--- src/rtl/instruction_sequencer_pkg.sv ---
// rtl/instruction_sequencer_pkg.sv - control word, sequencer state and select encodings
package instruction_sequencer_pkg;

  typedef enum logic [1:0] {
    ALU_Result             = 2'd0,
    Memory                 = 2'd1,
    Program_Counter_Plus_4 = 2'd2
  } register_write_data_source_t;

  typedef struct packed {
    logic                        register_write_enable;
    register_write_data_source_t register_write_data_source;
    logic                        memory_write_enable;
    logic                        branch;
  } control_t;

  typedef enum logic [2:0] {
    IDLE, FETCH, DECODE, EXECUTE, MEMORY, WRITEBACK, FAULT
  } sequencer_state_t;

  localparam logic Program_Counter_Plus_4_Select = 1'b0;
  localparam logic ALU_Result_Select             = 1'b1;

  function automatic logic is_memory_access(control_t c);
    return (c.register_write_data_source == Memory) || c.memory_write_enable;
  endfunction

endpackage

--- src/rtl/instruction_sequencer_timeout.sv ---
// rtl/instruction_sequencer_timeout.sv - memory_timeout_counter: wait-cycle counter for one memory access
module memory_timeout_counter #(
  parameter int unsigned TIMEOUT_CYCLES = 200,
  parameter int unsigned TIMEOUT_WIDTH  = 8
) (
  input  logic clock,
  input  logic reset,
  input  logic clear,
  input  logic count,
  output logic expired
);

  localparam logic [TIMEOUT_WIDTH-1:0] LAST_COUNT =
    (TIMEOUT_CYCLES == 0) ? '0 : TIMEOUT_WIDTH'(TIMEOUT_CYCLES - 1);

  logic [TIMEOUT_WIDTH-1:0] count_q, count_d;

  always_comb begin
    count_d = count_q;
    if (clear)      count_d = '0;
    else if (count) count_d = count_q + TIMEOUT_WIDTH'(1);
  end

  always_ff @(posedge clock or posedge reset) begin
    if (reset) count_q <= '0;
    else       count_q <= count_d;
  end

  // A zero TIMEOUT_CYCLES disables faulting entirely.
  assign expired = (TIMEOUT_CYCLES != 0) && (count_q == LAST_COUNT);

endmodule

--- src/rtl/instruction_sequencer.sv ---
// rtl/instruction_sequencer.sv - multi-cycle fetch/decode/execute/memory/writeback sequencer
// Optional single-step input enabled by SEQUENCER_SINGLE_STEP_EN.
module instruction_sequencer
  import instruction_sequencer_pkg::*;
#(
  parameter int unsigned TIMEOUT_CYCLES = 200,
  parameter int unsigned TIMEOUT_WIDTH  = 8
) (
  input  logic             clock,
  input  logic             reset,
  input  logic             run_enable,
`ifdef SEQUENCER_SINGLE_STEP_EN
  input  logic             step,
`endif
  input  control_t         control,
  input  logic             illegal_instruction,
  input  logic             branch_taken,
  input  logic             memory_ready,
  output logic             memory_request,
  output logic             memory_write,
  output logic             memory_address_source,
  output logic             instruction_register_write_enable,
  output logic             program_counter_write_enable,
  output logic             program_counter_source,
  output logic             register_write_enable,
  output logic             retired,
  output logic             halted,
  output sequencer_state_t state
);

  sequencer_state_t state_q, state_d;
  logic timeout_expired, timeout_clear, timeout_count;
  logic start_instruction, continue_run;

`ifdef SEQUENCER_SINGLE_STEP_EN
  logic step_mode_q;

  assign start_instruction = run_enable | step;
  assign continue_run      = run_enable & ~step_mode_q;

  // Remembers that the instruction in flight was launched by a step pulse.
  always_ff @(posedge clock or posedge reset) begin
    if (reset)                step_mode_q <= 1'b0;
    else if (state_q == IDLE) step_mode_q <= ~run_enable & step;
  end
`else
  assign start_instruction = run_enable;
  assign continue_run      = run_enable;
`endif

  always_comb begin
    state_d = state_q;
    case (state_q)
      IDLE:      if (start_instruction) state_d = FETCH;
      FETCH:     if (memory_ready) state_d = DECODE;
                 else if (timeout_expired) state_d = FAULT;
      DECODE:    state_d = illegal_instruction ? FAULT : EXECUTE;
      EXECUTE:   state_d = is_memory_access(control) ? MEMORY : WRITEBACK;
      MEMORY:    if (memory_ready) state_d = WRITEBACK;
                 else if (timeout_expired) state_d = FAULT;
      WRITEBACK: state_d = continue_run ? FETCH : IDLE;
      FAULT:     state_d = FAULT;
      default:   state_d = FAULT;
    endcase
  end

  always_ff @(posedge clock or posedge reset) begin
    if (reset) state_q <= IDLE;
    else       state_q <= state_d;
  end

  assign timeout_clear = ((state_d == FETCH) || (state_d == MEMORY)) && (state_d != state_q);
  assign timeout_count = ((state_q == FETCH) || (state_q == MEMORY)) && !memory_ready;

  memory_timeout_counter #(
    .TIMEOUT_CYCLES(TIMEOUT_CYCLES),
    .TIMEOUT_WIDTH (TIMEOUT_WIDTH)
  ) u_timeout (
    .clock  (clock),
    .reset  (reset),
    .clear  (timeout_clear),
    .count  (timeout_count),
    .expired(timeout_expired)
  );

  always_comb begin
    memory_request                    = 1'b0;
    memory_write                      = 1'b0;
    memory_address_source             = 1'b0;
    instruction_register_write_enable = 1'b0;
    program_counter_write_enable      = 1'b0;
    program_counter_source            = Program_Counter_Plus_4_Select;
    register_write_enable             = 1'b0;
    retired                           = 1'b0;
    halted                            = 1'b0;
    case (state_q)
      FETCH: begin
        memory_request                    = 1'b1;
        instruction_register_write_enable = memory_ready;
      end
      MEMORY: begin
        memory_request        = 1'b1;
        memory_address_source = 1'b1;
        memory_write          = control.memory_write_enable;
      end
      WRITEBACK: begin
        register_write_enable        = control.register_write_enable;
        program_counter_write_enable = 1'b1;
        program_counter_source       = (control.branch & branch_taken) ?
                                       ALU_Result_Select : Program_Counter_Plus_4_Select;
        retired                      = 1'b1;
      end
      FAULT:   halted = 1'b1;
      default: ;
    endcase
  end

  assign state = state_q;

endmodule
--- config.mk ---
export PLATFORM = asap7
export DESIGN_NAME = instruction_sequencer
export DESIGN_NICKNAME = d
export VERILOG_FILES = /design/src/rtl/instruction_sequencer_pkg.sv /design/src/rtl/instruction_sequencer_timeout.sv /design/src/rtl/instruction_sequencer.sv
export SDC_FILE = /design/constraint.sdc
export NUM_CORES = 1
export LEC_CHECK = 0
export CORE_ASPECT_RATIO = 0.6
export CORE_UTILIZATION = 35
export CORNER = TC
export CTS_BUF_LIST = BUFx8_ASAP7_75t_R BUFx16f_ASAP7_75t_R
export DETAILED_ROUTE_END_ITERATION = 8
export DONT_BUFFER_PORTS = 1
export GPL_ROUTABILITY_DRIVEN = 0
export PLACE_DENSITY = 0.54
export SYNTH_ARGS = -nofsm -noshare
export SYNTH_HDL_FRONTEND = slang
export SYNTH_SLANG_ARGS = --single-unit
--- constraint.sdc ---
# times in ps, capacitances in fF
create_clock -name clock -period 570 [get_ports clock]
set_clock_uncertainty 5 [all_clocks]
set_input_delay 57 -clock clock [delete_from_list [all_inputs] [get_ports clock]]
set_output_delay 57 -clock clock [all_outputs]
set_load 5 [all_outputs]
--- asap7_excerpts/config.mk ---
# Some lines of asap7/config.mk
# A value set with ?= is a default, which the design's own settings replace.
export DONT_USE_CELLS          = *x1p*_ASAP7* *xp*_ASAP7*
export DONT_USE_CELLS          += SDF* ICG*
export PLACE_DENSITY ?= 0.60
export MIN_ROUTING_LAYER       ?= M2
export MIN_CLK_ROUTING_LAYER   ?= M4
export MAX_ROUTING_LAYER       ?= M7
--- asap7_excerpts/tech.lef ---
# Some lines of asap7/lef/asap7_tech_1x_201209.lef
LAYER M1
  TYPE ROUTING ;
  DIRECTION VERTICAL ;
  PITCH 0.036 ;
  WIDTH 0.018 ;
END M1
LAYER M2
  TYPE ROUTING ;
  DIRECTION HORIZONTAL ;
  WIDTH 0.018 ;
  PITCH 0.045 0.036 ;
END M2
LAYER M3
  TYPE ROUTING ;
  DIRECTION VERTICAL ;
  PITCH 0.036 ;
  WIDTH 0.018 ;
END M3
LAYER M4
  TYPE ROUTING ;
  DIRECTION HORIZONTAL ;
  PITCH 0.048 ;
  WIDTH 0.024 ;
END M4
LAYER M5
  TYPE ROUTING ;
  DIRECTION VERTICAL ;
  PITCH 0.048 ;
  WIDTH 0.024 ;
END M5
LAYER M6
  TYPE ROUTING ;
  DIRECTION HORIZONTAL ;
  PITCH 0.064 ;
  WIDTH 0.032 ;
END M6
LAYER M7
  TYPE ROUTING ;
  DIRECTION VERTICAL ;
  PITCH 0.064 ;
  WIDTH 0.032 ;
  TYPE ROUTING ;
  DIRECTION VERTICAL ;
END M7
# Some lines of asap7/lef/asap7sc7p5t_28_R_1x_220121a.lef
SITE asap7sc7p5t
  CLASS CORE ;
  SIZE 0.054 BY 0.270 ;
END asap7sc7p5t
--- asap7_excerpts/setRC.tcl ---
# Some lines of asap7/setRC.tcl
# kohm/um and fF/um, for estimates until the routed wires are extracted.
set_layer_rc -layer M2 -resistance 4.62311E-02 -capacitance 1.84542E-01
set_layer_rc -layer M3 -resistance 3.63251E-02 -capacitance 1.53955E-01
set_layer_rc -layer M4 -resistance 2.03083E-02 -capacitance 1.89434E-01
set_layer_rc -layer M5 -resistance 1.93005E-02 -capacitance 1.71593E-01
set_layer_rc -layer M6 -resistance 1.18619E-02 -capacitance 1.76146E-01
set_layer_rc -layer M7 -resistance 1.25311E-02 -capacitance 1.47030E-01
set_wire_rc -signal -resistance 3.23151E-02 -capacitance 1.73323E-01
set_wire_rc -clock -resistance 5.13971E-02 -capacitance 1.44549E-01
--- asap7_excerpts/cells.lib ---
/* An excerpt, not the whole library; the values are those that the flow read. It holds, for a
   selection of cell families, the type with the most instances after synthesis of the first run.
   Some cells of the worst setup path after synthesis of the first run are included. Some of that
   path's arcs have their delay table, in full. All files have the units and conditions of the
   first. Everything else is left out. */
/* asap7/lib/NLDM/asap7sc7p5t_INVBUF_RVT_TT_nldm_220122.lib.gz */
library (asap7sc7p5t_INVBUF_RVT_TT_nldm_211120) {
  delay_model : table_lookup;
  capacitive_load_unit (1,ff);
  leakage_power_unit : "1pW";
  time_unit : "1ps";
  voltage_unit : "1V";
  nom_temperature : 25;
  nom_voltage : 0.7;
  operating_conditions (PVT_0P7V_25C) {
    process : 1;
    temperature : 25;
    voltage : 0.7;
  }
  cell (INVx1_ASAP7_75t_R) {
    area : 0.04374;
    leakage_power () {
      value : 51.1588;
    }
    pin (Y) {
      direction : output;
      function : "!A";
    }
    pin (A) {
      direction : input;
      capacitance : 0.619928;
    }
  }
}
/* asap7/lib/NLDM/asap7sc7p5t_OA_RVT_TT_nldm_211120.lib.gz */
library (asap7sc7p5t_OA_RVT_TT_nldm_211120) {
  cell (OAI21x1_ASAP7_75t_R) {
    area : 0.11664;
    leakage_power () {
      value : 140.085;
    }
    pin (Y) {
      direction : output;
      function : "(!A1 * !A2) + (!B)";
    }
    pin (A1) {
      direction : input;
      capacitance : 1.1124;
    }
    pin (A2) {
      direction : input;
      capacitance : 0.952497;
    }
    pin (B) {
      direction : input;
      capacitance : 1.25069;
    }
  }
}
/* asap7/lib/NLDM/asap7sc7p5t_SEQ_RVT_TT_nldm_220123.lib */
library (asap7sc7p5t_SEQ_RVT_TT_nldm_220123) {
  lu_table_template (delay_template_7x7) {
    variable_1 : input_net_transition;
    variable_2 : total_output_net_capacitance;
  }
  cell (DFFASRHQNx1_ASAP7_75t_R) {
    area : 0.37908;
    leakage_power () {
      value : 288.555;
    }
    pin (QN) {
      direction : output;
      function : "IQN";
      timing () {
        related_pin : "CLK";
        timing_sense : non_unate;
        timing_type : rising_edge;
        cell_fall (delay_template_7x7) {
          index_1 ("5, 10, 20, 40, 80, 160, 320");
          index_2 ("0.72, 1.44, 2.88, 5.76, 11.52, 23.04, 46.08");
          values ( \
            "52.3163, 58.133, 67.2161, 80.6453, 102.26, 141.037, 216.121", \
            "54.0278, 59.8579, 68.9454, 82.3745, 103.994, 142.767, 217.848", \
            "57.3852, 63.2169, 72.3062, 85.7377, 107.359, 146.133, 221.215", \
            "63.0432, 68.8819, 77.9739, 91.4094, 113.046, 151.79, 226.828", \
            "71.2421, 77.1001, 86.1947, 99.6339, 121.274, 160.028, 235.072", \
            "82.509, 88.3227, 97.4044, 110.844, 132.466, 171.227, 246.26", \
            "97.6352, 103.419, 112.47, 125.896, 147.549, 186.348, 261.403" \
          );
        }
      }
    }
    pin (CLK) {
      direction : input;
      capacitance : 0.462899;
    }
    pin (D) {
      direction : input;
      capacitance : 0.561679;
    }
    pin (RESETN) {
      direction : input;
      capacitance : 0.73979;
    }
    pin (SETN) {
      direction : input;
      capacitance : 1.07945;
    }
    ff (IQN,IQNN) {
      clear : "!SETN";
      clocked_on : "CLK";
      next_state : "!D";
      preset : "!RESETN";
    }
  }
}
/* asap7/lib/NLDM/asap7sc7p5t_SIMPLE_RVT_TT_nldm_211120.lib.gz */
library (asap7sc7p5t_SIMPLE_RVT_TT_nldm_211120) {
  lu_table_template (delay_template_7x7_x1) {
    variable_1 : input_net_transition;
    variable_2 : total_output_net_capacitance;
  }
  cell (AND2x2_ASAP7_75t_R) {
    area : 0.08748;
    leakage_power () {
      value : 149.786;
    }
    pin (Y) {
      direction : output;
      function : "(A * B)";
    }
    pin (A) {
      direction : input;
      capacitance : 0.483326;
    }
    pin (B) {
      direction : input;
      capacitance : 0.526322;
    }
  }
  cell (NAND2x1_ASAP7_75t_R) {
    area : 0.08748;
    leakage_power () {
      value : 91.2355;
    }
    pin (Y) {
      direction : output;
      function : "(!A) + (!B)";
    }
    pin (A) {
      direction : input;
      capacitance : 0.990183;
    }
    pin (B) {
      direction : input;
      capacitance : 0.990331;
    }
  }
  cell (OR3x1_ASAP7_75t_R) {
    area : 0.08748;
    pin (Y) {
      direction : output;
      function : "(A) + (B) + (C)";
      timing () {
        related_pin : "A";
        timing_sense : positive_unate;
        timing_type : combinational;
        cell_fall (delay_template_7x7_x1) {
          index_1 ("5, 10, 20, 40, 80, 160, 320");
          index_2 ("0.72, 1.44, 2.88, 5.76, 11.52, 23.04, 46.08");
          values ( \
            "25.7458, 29.3404, 35.2803, 45.5561, 64.7056, 102.143, 176.808", \
            "26.7856, 30.3813, 36.3023, 46.604, 65.7187, 103.179, 177.828", \
            "29.6559, 33.2429, 39.1567, 49.4658, 68.614, 106.062, 180.722", \
            "35.1281, 38.7962, 44.7739, 55.0552, 74.2353, 111.694, 186.353", \
            "43.2963, 47.0516, 53.1983, 63.8639, 83.2008, 120.714, 195.362", \
            "55.0486, 59.0514, 65.3853, 75.8466, 95.5756, 133.269, 208.129", \
            "72.1277, 76.5694, 83.3569, 94.335, 113.851, 151.605, 226.904" \
          );
        }
      }
    }
    pin (A) {
      direction : input;
      capacitance : 0.591509;
    }
    pin (B) {
      direction : input;
      capacitance : 0.553062;
    }
    pin (C) {
      direction : input;
      capacitance : 0.553348;
    }
  }
}
# After elaboration in Yosys (flattened, before gate mapping)
# Cells that the tools add are included.
# classes
n_addsub	1
n_mux	19
eq_ne	11
n_reduce_logical	9
bitwise	1
# ops
operator	count
$pmux W3 S6	1
$mux W8	2
$mux W3	5
$eq A3 B3 Y1 const B	4
$mux W1	11
$add A8 B1 Y8 const B	1
$eq A8 B8 Y1 const B	1
$eq A3 B1 Y1 const B	2
$eq A3 B2 Y1 const B	2
$logic_not A3 Y1	1
$logic_or A1 B1 Y1	3
$ne A3 B3 Y1	1
$eq A2 B1 Y1 const B	1
$logic_and A1 B1 Y1	2
$reduce_bool A2 Y1	1
$reduce_or A2 Y1	1
$and A1 B1 Y1	1
$logic_not A1 Y1	1
# totals
word_cells	43
out_inout_bits	12
ff_bits	11
inputBits	11

# Logic depth before layout (Yosys ltp)
# Gate-level depths: netlist of the first run.
# depth
depth_word	8
ltp_mapped	7

# Cells and area by module
# Synthesis of the first run repeated with hierarchy kept, for this count alone.
# hier_totals
cells_unflattened	98
area_unflattened_um2	13.326
# by_module_without_submodules
mod	seq_area_each_um2	area_per_inst_um2	cells_per_inst	n_inst
memory_timeout_counter	3.033	7.582	52	1
instruction_sequencer	1.137	5.745	46	1

# Worst setup path after synthesis of the first run
# Ideal clock, no wire load.
# synth_timing
kind	register to register
start	register u_timeout.count_q[0]
end	register u_timeout.count_q[0]
n_path_buf	0
path_stages_with_launch	7
arrival_time_ps	303.9
setup_ps	8.0
slack_ps	253.1
cell_sequence	DFFASRHQNx1 > OR3x1 > OR5x1 > AO33x2 > OR4x1 > AO21x2 > AND2x2
# synth_via
elab_chain_len	8
word_cells_on_any_way	14
cone_classes	add/sub: 1; eq/ne: 4; mux: 6; reduce/logical: 3
# synth_rtl
item	line_no	text
start, declared	instruction_sequencer_timeout.sv:16	logic [TIMEOUT_WIDTH-1:0] count_q, count_d;
start signal, assigned	instruction_sequencer_timeout.sv:26	else count_q <= count_d;
$eq A8 B8 Y1	instruction_sequencer_timeout.sv:30	assign expired = (TIMEOUT_CYCLES != 0) && (count_q == LAST_COUNT);
$mux W3	instruction_sequencer.sv:56, instruction_sequencer.sv:60	
$mux W3, on equally long branches	instruction_sequencer.sv:59, instruction_sequencer.sv:55	
$pmux W3 S6	instruction_sequencer.sv:53	case (state_q)
$eq A3 B1 Y1 or $eq A3 B3 Y1 (tied branches)	instruction_sequencer.sv:72	assign timeout_clear = ((state_d == FETCH) || (state_d == MEMORY)) && (state_d != state_q);
$logic_or A1 B1 Y1	instruction_sequencer.sv:72	
$logic_and A1 B1 Y1	instruction_sequencer.sv:72	
$mux W8 or $reduce_bool A2 Y1 (tied branches)	-	
# Several ways; a longest one is shown, not always the timed one. The select of a mux whose other input is x is not followed.
# A chain may end at the register's enable or synchronous reset.

# Final worst setup path of the first run
# layout_timing
start	register state_q[0] (netlist: state[0])
end	output port program_counter_source
# layout_via
elab_chain_len	2
# layout_rtl
item	line_no	text
start, declared	instruction_sequencer.sv:31	sequencer_state_t state_q, state_d;
start signal, assigned	instruction_sequencer.sv:69	else state_q <= state_d;
$eq A3 B3 Y1	instruction_sequencer.sv:96	case (state_q)
$mux W1	instruction_sequencer.sv:96	
end, declared	instruction_sequencer.sv:24	output logic program_counter_source,
# Every way passes these cells.

# Cells and area after synthesis of the first run, for the excerpt's cell types
# synth_cell_usage
lib_cell	count	total_area_um2
DFFASRHQNx1	11	4.170
AND2x2	10	0.875
INVx1	8	0.350
NAND2x1	6	0.525
OAI21x1	4	0.467
OR3x1	3	0.262
types not in the excerpt (19)	42	4.272
total	84	10.920

# Slew, load and delay along the worst setup path after synthesis of the first run
# Ideal clock, no wire load.
# synth_launch
kind	register to register
launch_clk_at_ps	0.0
# synth_path_arcs
lib_cell	arc	edges	input_transition_ps	fanout	output_load_fF	arc_delay_ps	out_arrival_ps
DFFASRHQNx1	CLK to QN	rise to fall	0.0	3	2.51	63.2	63.2
OR3x1	A to Y	fall to fall	35.5	2	1.05	35.6	98.8
OR5x1	E to Y	fall to fall	14.7	4	3.03	59.9	158.6
AO33x2	A3 to Y	fall to fall	32.5	3	2.02	51.1	209.7
OR4x1	C to Y	fall to fall	17.5	1	0.55	37.6	247.2
AO21x2	A1 to Y	fall to fall	13.2	8	4.24	32.9	280.2
AND2x2	A to Y	fall to fall	20.5	1	0.56	23.7	303.9
# synth_path_end
arrival_time_ps	303.9
required_ps	557.0
slack_ps	253.1

==> flow_metrics.py, run 1 <==
metrics = {
    "floorplanning": {
        "dieArea_um2": 58.3,
        "std_cell_rows": 15,
        "die_h_um": 6.33,
        "core_area_um2": 29.1,
        "die_width_um": 9.21,
        "pin_count": 23,
        "initial_core_util": 0.375,
    },
    "sta": {
        "period_share": 0.666,
        "final-setup-viol-count": 0,
        "grt_setup_unrepaired": "no",
        "tns_ps": 0,
        "worst_slew_pin_slew_ps": 109,
        "finalCriticalPeriod_ps": 380,
        "finalHoldViolations": 0,
        "report.final.slew_viol_count": 0,
        "hold_ws_ps": 13.1,
        "fmax_mhz": 2630,
        "slew_headroom": 0.659,
    },
    "critical_path": {
        "path_class": "register to primary output",
        "slowest_delay_ps": 94,
        "start_kind": "register",
        "slowest_stage": "DFFASRHQNx1",
        "cp_cell_sequence": "INVx2 -> AND3x1 -> AND3x1",
        "crit_fanout": 11,
        "crit_arrival_ps": 318,
        "crit_family": "simple AND/OR/NAND/NOR gates",
        "cpMostUsedCell": "AND3x1",
        "crit_required_ps": 508,
        "critPathCaptureType": "primary output",
        "crit_buf_inv": 1,
    },
    "global_route": {
        "grt_pass1_vias": 717,
        "overflow": 0,
        "grt_start_max_net_pins": 12,
        "grt_pass1_wl_um": 338,
        "grt_use_total": 0.0466,
    },
    "clock_network": {
        "cts_hold_buf": 0,
        "cts_tree": "done",
        "clk_root_buffer_cell": "BUFx8",
        "postCtsResizedCells": 0,
        "cts_setup_buffers": 0,
        "cts.sinks": 11,
        "cts_buffer_depth": 2,
        "numCtsBuffers": 3,
        "clk_latency_ps": 42,
        "h-tree-depth": 1,
        "cts.clk_slew.worst_paths_ps": 11,
    },
    "drt": {
        "routed.top_layer": "M5",
        "wirelength_um": 209,
        "vias": 794,
        "drcViolationCount": 0,
        "first_pass_iters": 2,
        "viasPerCell": 6.40,
        "drtIter0Drc": 19,
        "dr_wl_m4_um": 16,
        "m2_length_um": 88,
        "wire_per_inst_um": 1.69,
        "ant_nets": 0,
        "wl_m3_um": 84,
    },
    "placed_design": {
        "dp_hpwl_um": 168,
        "portBuffers": 0,
    },
    "finish": {
        "final_cell_mix": "DFFASRHQNx1, TIEHIx1, AND2x2",
        "syn2layout_area_growth_pct": 14.6,
        "antenna_cells": 0,
        "drive_gt1_frac": 0.362,
        "nets": 106,
    },
    "logic_synthesis": {
        "synth_top_area_frac": 0.382,
        "avgSynthCellArea_um2": 0.130,
        "synth_area_leader_cell": "DFFASRHQNx1",
        "seq_area_frac_synth": 0.382,
        "synth-async-reset-ratio": 1.00,
        "syn-instance-count": 84,
        "ys_ff_latch": 11,
        "synth_cell_types": 25,
        "mappedNetlistArea_um2": 10.9,
        "synth_warnings": 1,
        "ys.flop_type": "DFFASRHQNx1",
        "yosys-top-cells-area": "DFFASRHQNx1, AND2x2, AND3x1",
    },
    "power_and_ir_drop": {
        "vdd_ir_drop_max_mv": 1.08,
        "power.density_nw_per_um2": 4470,
        "power_leakage_uw": 0.0101,
    },
    "flow_run": {
        "timing.max_cap.violations": 0,
    },
    "worst_hold_path": {
        "hp-class": "input pin to asynchronous set/reset pin",
    },
    "run_status": {
        "status": "finished clean",
    },
}
==> power breakdown <==
part / switching [uW] / total (uW) / internal, uW
sequential: 2.36 / 21.4 / 19.0
clock: 7.98 / 26.1 / 18.1
combinational: 3.18 / 8.44 / 5.26
==> cell usage after synthesis (2+ instances only) <==
cell type    number
AND3x1            6
XOR2x2            3
INVx1             8
DFFASRHQNx1      11
OAI21x1           4
OR4x1             4
NAND2x1           6
AND3x2            4
OR2x2             3
AND2x2           10
INVx2             3
XNOR2x2           2
NOR2x1            2
OR3x1             3
BUFx2             4
OA211x2           2
==> final cells by class <==
type	count	area [um2]
Clock buffer	3	0.525
Clock inverter	1	0.0437
Fill cell	153	16.6
Inverter	11	0.525
Multi-Input combinational cell	57	5.89
Sequential cell	11	4.17
Tap cell	30	0.875
Tie cell	11	0.481
==> final timing paths <==
check                                           from  slack [ps]                      to  cells past startpoint
min in group clock                      memory_ready          43                state[2]                      3
worst max-delay path                        state[0]         190  program_counter_source                      3
worst min-delay path                           reset          13    u_timeout.count_q[6]                      1
worst min register to register  u_timeout.count_q[5]          71    u_timeout.count_q[5]                      2
worst max register to register              state[0]         221    u_timeout.count_q[7]                      6
max in group asynchronous                      reset         529                state[1]                      1
==> registers in the layout (all words and copies together) (netlist names) <==
| register | cells |
|---|---|
| state | 3 |
| u_timeout.count_q | 8 |
==> metrics by stage <==
step                      instance area, um2  std cells  setup slack [ps]   util  power (uW)
after floorplan                         11.4         94               253      -        29.4
after global placement                  11.9        120               227  0.411        30.1
after detailed placement                11.9        120               222  0.411        30.2
after CTS                               12.5        124               191  0.430        56.6
after global routing                    12.5        124               183  0.430        58.3
final                                   12.5        124               190  0.430        55.9
==> cell families (layout without fill, tap and decap cells) <==
logic type,Yosys count,after routing,share of synthesized area
compound gates,12,12,0.131
xor+xnor,5,5,0.0734
buf+inv,15,15,0.0748
flops,11,11,0.382
other cells,1,11,0.00401
simple gates,40,40,0.335
==> metal layers <==
layer	vias to the layer above	GRT usage
M3	39	0.0698
M1	290	-
M7	-	0
M4	30	0.0319
M6	0	0
M5	0	0.0258
M2	435	0.106
No activity file was read; power rests on OpenSTA's default activity.
==> inputs of run 2 (changes only) <==
- PLACE_DENSITY: 0.54 -> 0.56
- clock period: 570 -> 340 ps (I/O delays scaled with it)
==> run 2 against run 1 <==
Critical path depth grew 3; first-iteration DRC count shrank 21%; worst hold slack got worse by 5.9 ps; global-route usage decreased by 0.17 points; cell count grew 7.3%; sequential power grew 67%; die area did not move; sequential share of layout area down 1.9 points; combinational power up 73%.
==> flow_metrics.py, run 2 (same netlist as run 1, synthesis figures left out) <==
metrics = {
    "clock_network": {
        "cts_tree": "done",
        "clk_root_buffer_cell": "BUFx8",
        "h-tree-depth": 1,
        "cts_hold_buf": 1,
        "cts.sinks": 11,
        "cts_buffer_depth": 2,
        "cts_setup_buffers": 0,
        "numCtsBuffers": 3,
        "cts.clk_slew.worst_paths_ps": 11,
        "clk_latency_ps": 42,
        "postCtsResizedCells": 0,
    },
    "finish": {
        "drive_gt1_frac": 0.417,
        "antenna_cells": 0,
        "largest-register": "u_timeout.count_q",
        "largest_reg_flops": 8,
        "nets": 115,
        "syn2layout_area_growth_pct": 21.6,
        "final_cell_mix": "DFFASRHQNx1, TIEHIx1, AND2x2",
    },
    "critical_path": {
        "cp_cell_sequence": "OR3x1 -> OR5x1 -> AO33x2 -> OR4x1 -> AO21x2 -> AND2x2",
        "slowest_delay_ps": 68,
        "crit_fanout": 8,
        "crit_arrival_ps": 352,
        "critPathCaptureType": "register",
        "crit_required_ps": 372,
        "path_class": "register to register",
        "slowest_stage": "DFFASRHQNx1",
        "start_kind": "register",
    },
    "power_and_ir_drop": {
        "power_frac_comb": 0.155,
        "power.density_nw_per_um2": 7080,
        "power_leakage_uw": 0.0118,
        "internal_power_uw": 71.2,
        "vdd_ir_drop_max_mv": 2.24,
        "pwr-share-seq": 0.380,
        "pwr-share-clk": 0.464,
        "p_switching_uw": 22.8,
        "switching_share": 0.242,
    },
    "drt": {
        "vias": 795,
        "ant_nets": 0,
        "drcViolationCount": 0,
        "wl_m3_um": 83,
        "wire_per_inst_um": 1.57,
        "wirelength_um": 209,
        "drtIter0Drc": 15,
        "m2_length_um": 92,
        "dr_wl_m4_um": 13,
        "first_pass_iters": 2,
        "viasPerCell": 5.98,
    },
    "sta": {
        "grt_setup_unrepaired": "no",
        "final-setup-viol-count": 0,
        "worst_slew_pin_slew_ps": 93.4,
        "report.final.slew_viol_count": 0,
        "slew_headroom": 0.708,
        "hold_ws_ps": 7.20,
        "finalCriticalPeriod_ps": 320,
        "period_share": 0.941,
        "finalHoldViolations": 0,
        "tns_ps": 0,
        "fmax_mhz": 3130,
        "worst_slack_ps": 20.1,
    },
    "floorplanning": {
        "die_width_um": 9.21,
        "std_cell_rows": 15,
        "die_h_um": 6.33,
        "dieArea_um2": 58.3,
        "core_area_um2": 29.1,
        "initial_core_util": 0.375,
        "pin_count": 23,
    },
    "global_route": {
        "overflow": 0,
        "grt_start_max_net_pins": 12,
        "grt_pass1_wl_um": 336,
        "grt_use_total": 0.0449,
        "grt_pass1_vias": 754,
    },
    "flow_run": {
        "timing.max_cap.violations": 0,
    },
    "placed_design": {
        "portBuffers": 0,
        "dp_hpwl_um": 167,
        "place_ws_ps": 20.0,
    },
    "worst_hold_path": {
        "hp-class": "input pin to asynchronous set/reset pin",
    },
    "run_status": {
        "status": "finished clean",
    },
}
-- run 2: cell types whose count changed in the layout (fill, tap and decap cells not counted) --
cell | previous run | this run
BUFx3 | 0 | 8
BUFx2 | 0 | 1
-- run 2: worst paths after layout --
check | from | to | slack, ps | depth (start not counted)
setup / recovery | u_timeout.count_q[0] | u_timeout.count_q[7] | 20 | 6
hold / removal | reset | u_timeout.count_q[4] | 7 | 2
setup reg to reg | u_timeout.count_q[0] | u_timeout.count_q[7] | 20 | 6
hold reg to reg | u_timeout.count_q[6] | u_timeout.count_q[6] | 72 | 2
max in group asynchronous | reset | state[2] | 304 | 2
min in group clock | memory_ready | state[2] | 20 | 3
-- run 2: power by group through the flow --
stage / sequential [uW] / combinational [uW] / clock (uW)
finish: 35.8 / 14.6 / 43.7
global route: 36.1 / 15.3 / 45.7
CTS: 35.8 / 14.6 / 44.2
detailed placement: 36.4 / 14.2 / 0
global placement: 36.2 / 14.4 / 0
floorplan: 35.9 / 13.4 / 0
-- run 2: layout make-up --
class	count	area, um2
flip-flops and latches	11	4.17
clock inverters	1	0.0437
tie cells	11	0.481
inverters	11	0.525
repair buffers	9	0.773
fillers	155	15.8
clock buffers	3	0.525
multi-input cells	57	5.89
well taps	30	0.875
-- run 2: worst max-delay path, delay by kind of cell, from the launching register on --
kind            cells  cell delay (ps)
simple gates        4              156
flops               1               68
compound gates      2               84
-- run 2: stage by stage --
stage | util | total power [uW] | std cells | area (um2)
after global routing | 0.457 | 97.1 | 133 | 13.3
after detailed placement | 0.435 | 50.7 | 128 | 12.6
after CTS | 0.457 | 94.6 | 133 | 13.3
final | 0.457 | 94.0 | 133 | 13.3
after floorplan | - | 49.3 | 94 | 11.4
after global placement | 0.435 | 50.7 | 128 | 12.6
-- run 2: metal layers --
metal	global-route usage	share of wire
M7	0	0
M6	0	0
M5	0.0266	0.096
M4	0.0235	0.062
M3	0.0687	0.40
M2	0.106	0.44
==> inputs of run 3 (changes only) <==
- CELL_PAD_IN_SITES_DETAIL_PLACEMENT: default -> 1
- CELL_PAD_IN_SITES_GLOBAL_PLACEMENT: default -> 1
- PLACE_DENSITY: 0.56 -> 0.68
==> run 3 against run 2 <==
Sequential power decreased by 4%; critical path type unchanged; first-iteration DRC count shrank 80%; final area grew 0.66%.
==> flow_metrics.py, run 3 (same netlist as run 1, synthesis figures left out) <==
metrics = {
    "drt": {
        "ant_nets": 0,
        "first_pass_iters": 2,
        "wirelength_um": 221,
        "wire_per_inst_um": 1.65,
        "drcViolationCount": 0,
        "drtIter0Drc": 3,
        "viasPerCell": 6.03,
        "vias": 808,
    },
    "critical_path": {
        "path_class": "register to register",
        "crit_family": "simple AND/OR/NAND/NOR gates",
        "crit_buf_inv": 0,
        "slowest_delay_ps": 62,
        "cp_cell_sequence": "OR3x1 -> OR5x1 -> AO33x2 -> OR4x1 -> AO21x2 -> AND2x2",
        "crit_fanout": 8,
        "start_kind": "register",
        "slowest_stage": "OR5x1",
        "crit_arrival_ps": 356,
        "critPathCaptureType": "register",
        "crit_required_ps": 372,
    },
    "clock_network": {
        "postCtsResizedCells": 0,
        "clk_root_buffer_cell": "BUFx8",
        "clk_latency_ps": 42,
        "numCtsBuffers": 3,
        "cts_tree": "done",
        "cts.clk_slew.worst_paths_ps": 11,
        "cts_buffer_depth": 2,
        "h-tree-depth": 1,
        "cts.sinks": 11,
    },
    "sta": {
        "worst_slack_ps": 16.3,
        "fmax_mhz": 3090,
        "final-setup-viol-count": 0,
        "grt_setup_unrepaired": "no",
        "report.final.slew_viol_count": 0,
        "tns_ps": 0,
        "slew_headroom": 0.714,
        "period_share": 0.952,
        "worst_slew_pin_slew_ps": 91.4,
        "finalCriticalPeriod_ps": 324,
        "finalHoldViolations": 0,
    },
    "global_route": {
        "grt_use_total": 0.0484,
        "overflow": 0,
        "grt_pass1_wl_um": 355,
        "m2_usage": 0.119,
        "grt_start_max_net_pins": 12,
        "busiest_layer": "M2",
        "use_m4": 0.0242,
        "grt_pass1_vias": 751,
        "use_m3": 0.0709,
    },
    "finish": {
        "multi_input_area_um2": 5.89,
        "antenna_cells": 0,
        "final_cell_mix": "DFFASRHQNx1, TIEHIx1, AND2x2",
        "drive_gt1_frac": 0.423,
        "nets": 116,
        "nFillCells": 192,
        "utilization": 0.460,
        "final-seq-area_um2": 4.17,
        "syn2layout_area_growth_pct": 22.4,
        "largest_reg_flops": 8,
        "largest-register": "u_timeout.count_q",
    },
    "power_and_ir_drop": {
        "power_leakage_uw": 0.0119,
        "power.density_nw_per_um2": 7390,
        "total_power_uw": 98.8,
        "vdd_ir_drop_max_mv": 1.67,
    },
    "floorplanning": {
        "pin_count": 23,
        "die_width_um": 9.21,
        "die_h_um": 6.33,
        "initial_core_util": 0.375,
        "std_cell_rows": 15,
        "core_area_um2": 29.1,
        "dieArea_um2": 58.3,
    },
    "placed_design": {
        "portBuffers": 0,
        "dp_hpwl_um": 182,
        "place_ws_ps": 18.3,
    },
    "worst_hold_path": {
        "hp-class": "input pin to asynchronous set/reset pin",
    },
    "flow_run": {
        "timing.max_cap.violations": 0,
    },
    "run_status": {
        "status": "finished clean",
    },
}
run 3: cell count changes in the layout (fill, tap and decap cells not counted), sizes merged:
cell  before  now
BUF       12   13
run 3: repair_timing:
item | CTS | global route
setup buffers | 0 | 0
setup endpoints to repair | 0 | 0
hold buffers | 1 | 0
hold endpoints to repair | 11 | 0
run 3: worst paths after layout:
check,from,end,cells past startpoint,slack [ps]
min,reset,u_timeout.count_q[0],2,7
min reg2reg,u_timeout.count_q[5],u_timeout.count_q[5],2,72
max reg2reg,u_timeout.count_q[1],u_timeout.count_q[7],6,16
max in group asynchronous,reset,state[1],2,304
min in group clock,illegal_instruction,state[2],3,21
max,u_timeout.count_q[1],u_timeout.count_q[7],6,16
run 3: routing by layer:
metal  vias to the layer above  share of wire  wire, um
M4                          28          0.081        18
M7                           -              0         0
M6                           0              0         0
M5                           0          0.090        20
M1                         310              -         -
M2                         431           0.43        96
M3                          39           0.38        85
run 3: final cells by class:
class,instances,share of cell area
multi-input cells,57,0.441
clock buffers,3,0.0393
flip-flops and latches,11,0.312
well taps,30,0.0654
tie cells,11,0.0360
inverters,11,0.0393
clock inverters,1,0.00327
repair buffers,10,0.0643
run 3: power breakdown:
group,switching (uW),total (uW),internal [uW]
Sequential,2.58,34.5,31.9
Combinational,8.04,20.9,12.9
Clock,13.1,43.4,30.3
run 3: stage by stage:
stage | cell area (um2) | hold slack (ps) | instances
floorplan | 11.4 | 30.6 | 94
detailed placement | 12.7 | 36.7 | 129
finish | 13.4 | 7.15 | 134
global placement | 12.7 | 36.4 | 129
CTS | 13.4 | 7.91 | 134
global route | 13.4 | 10.3 | 134
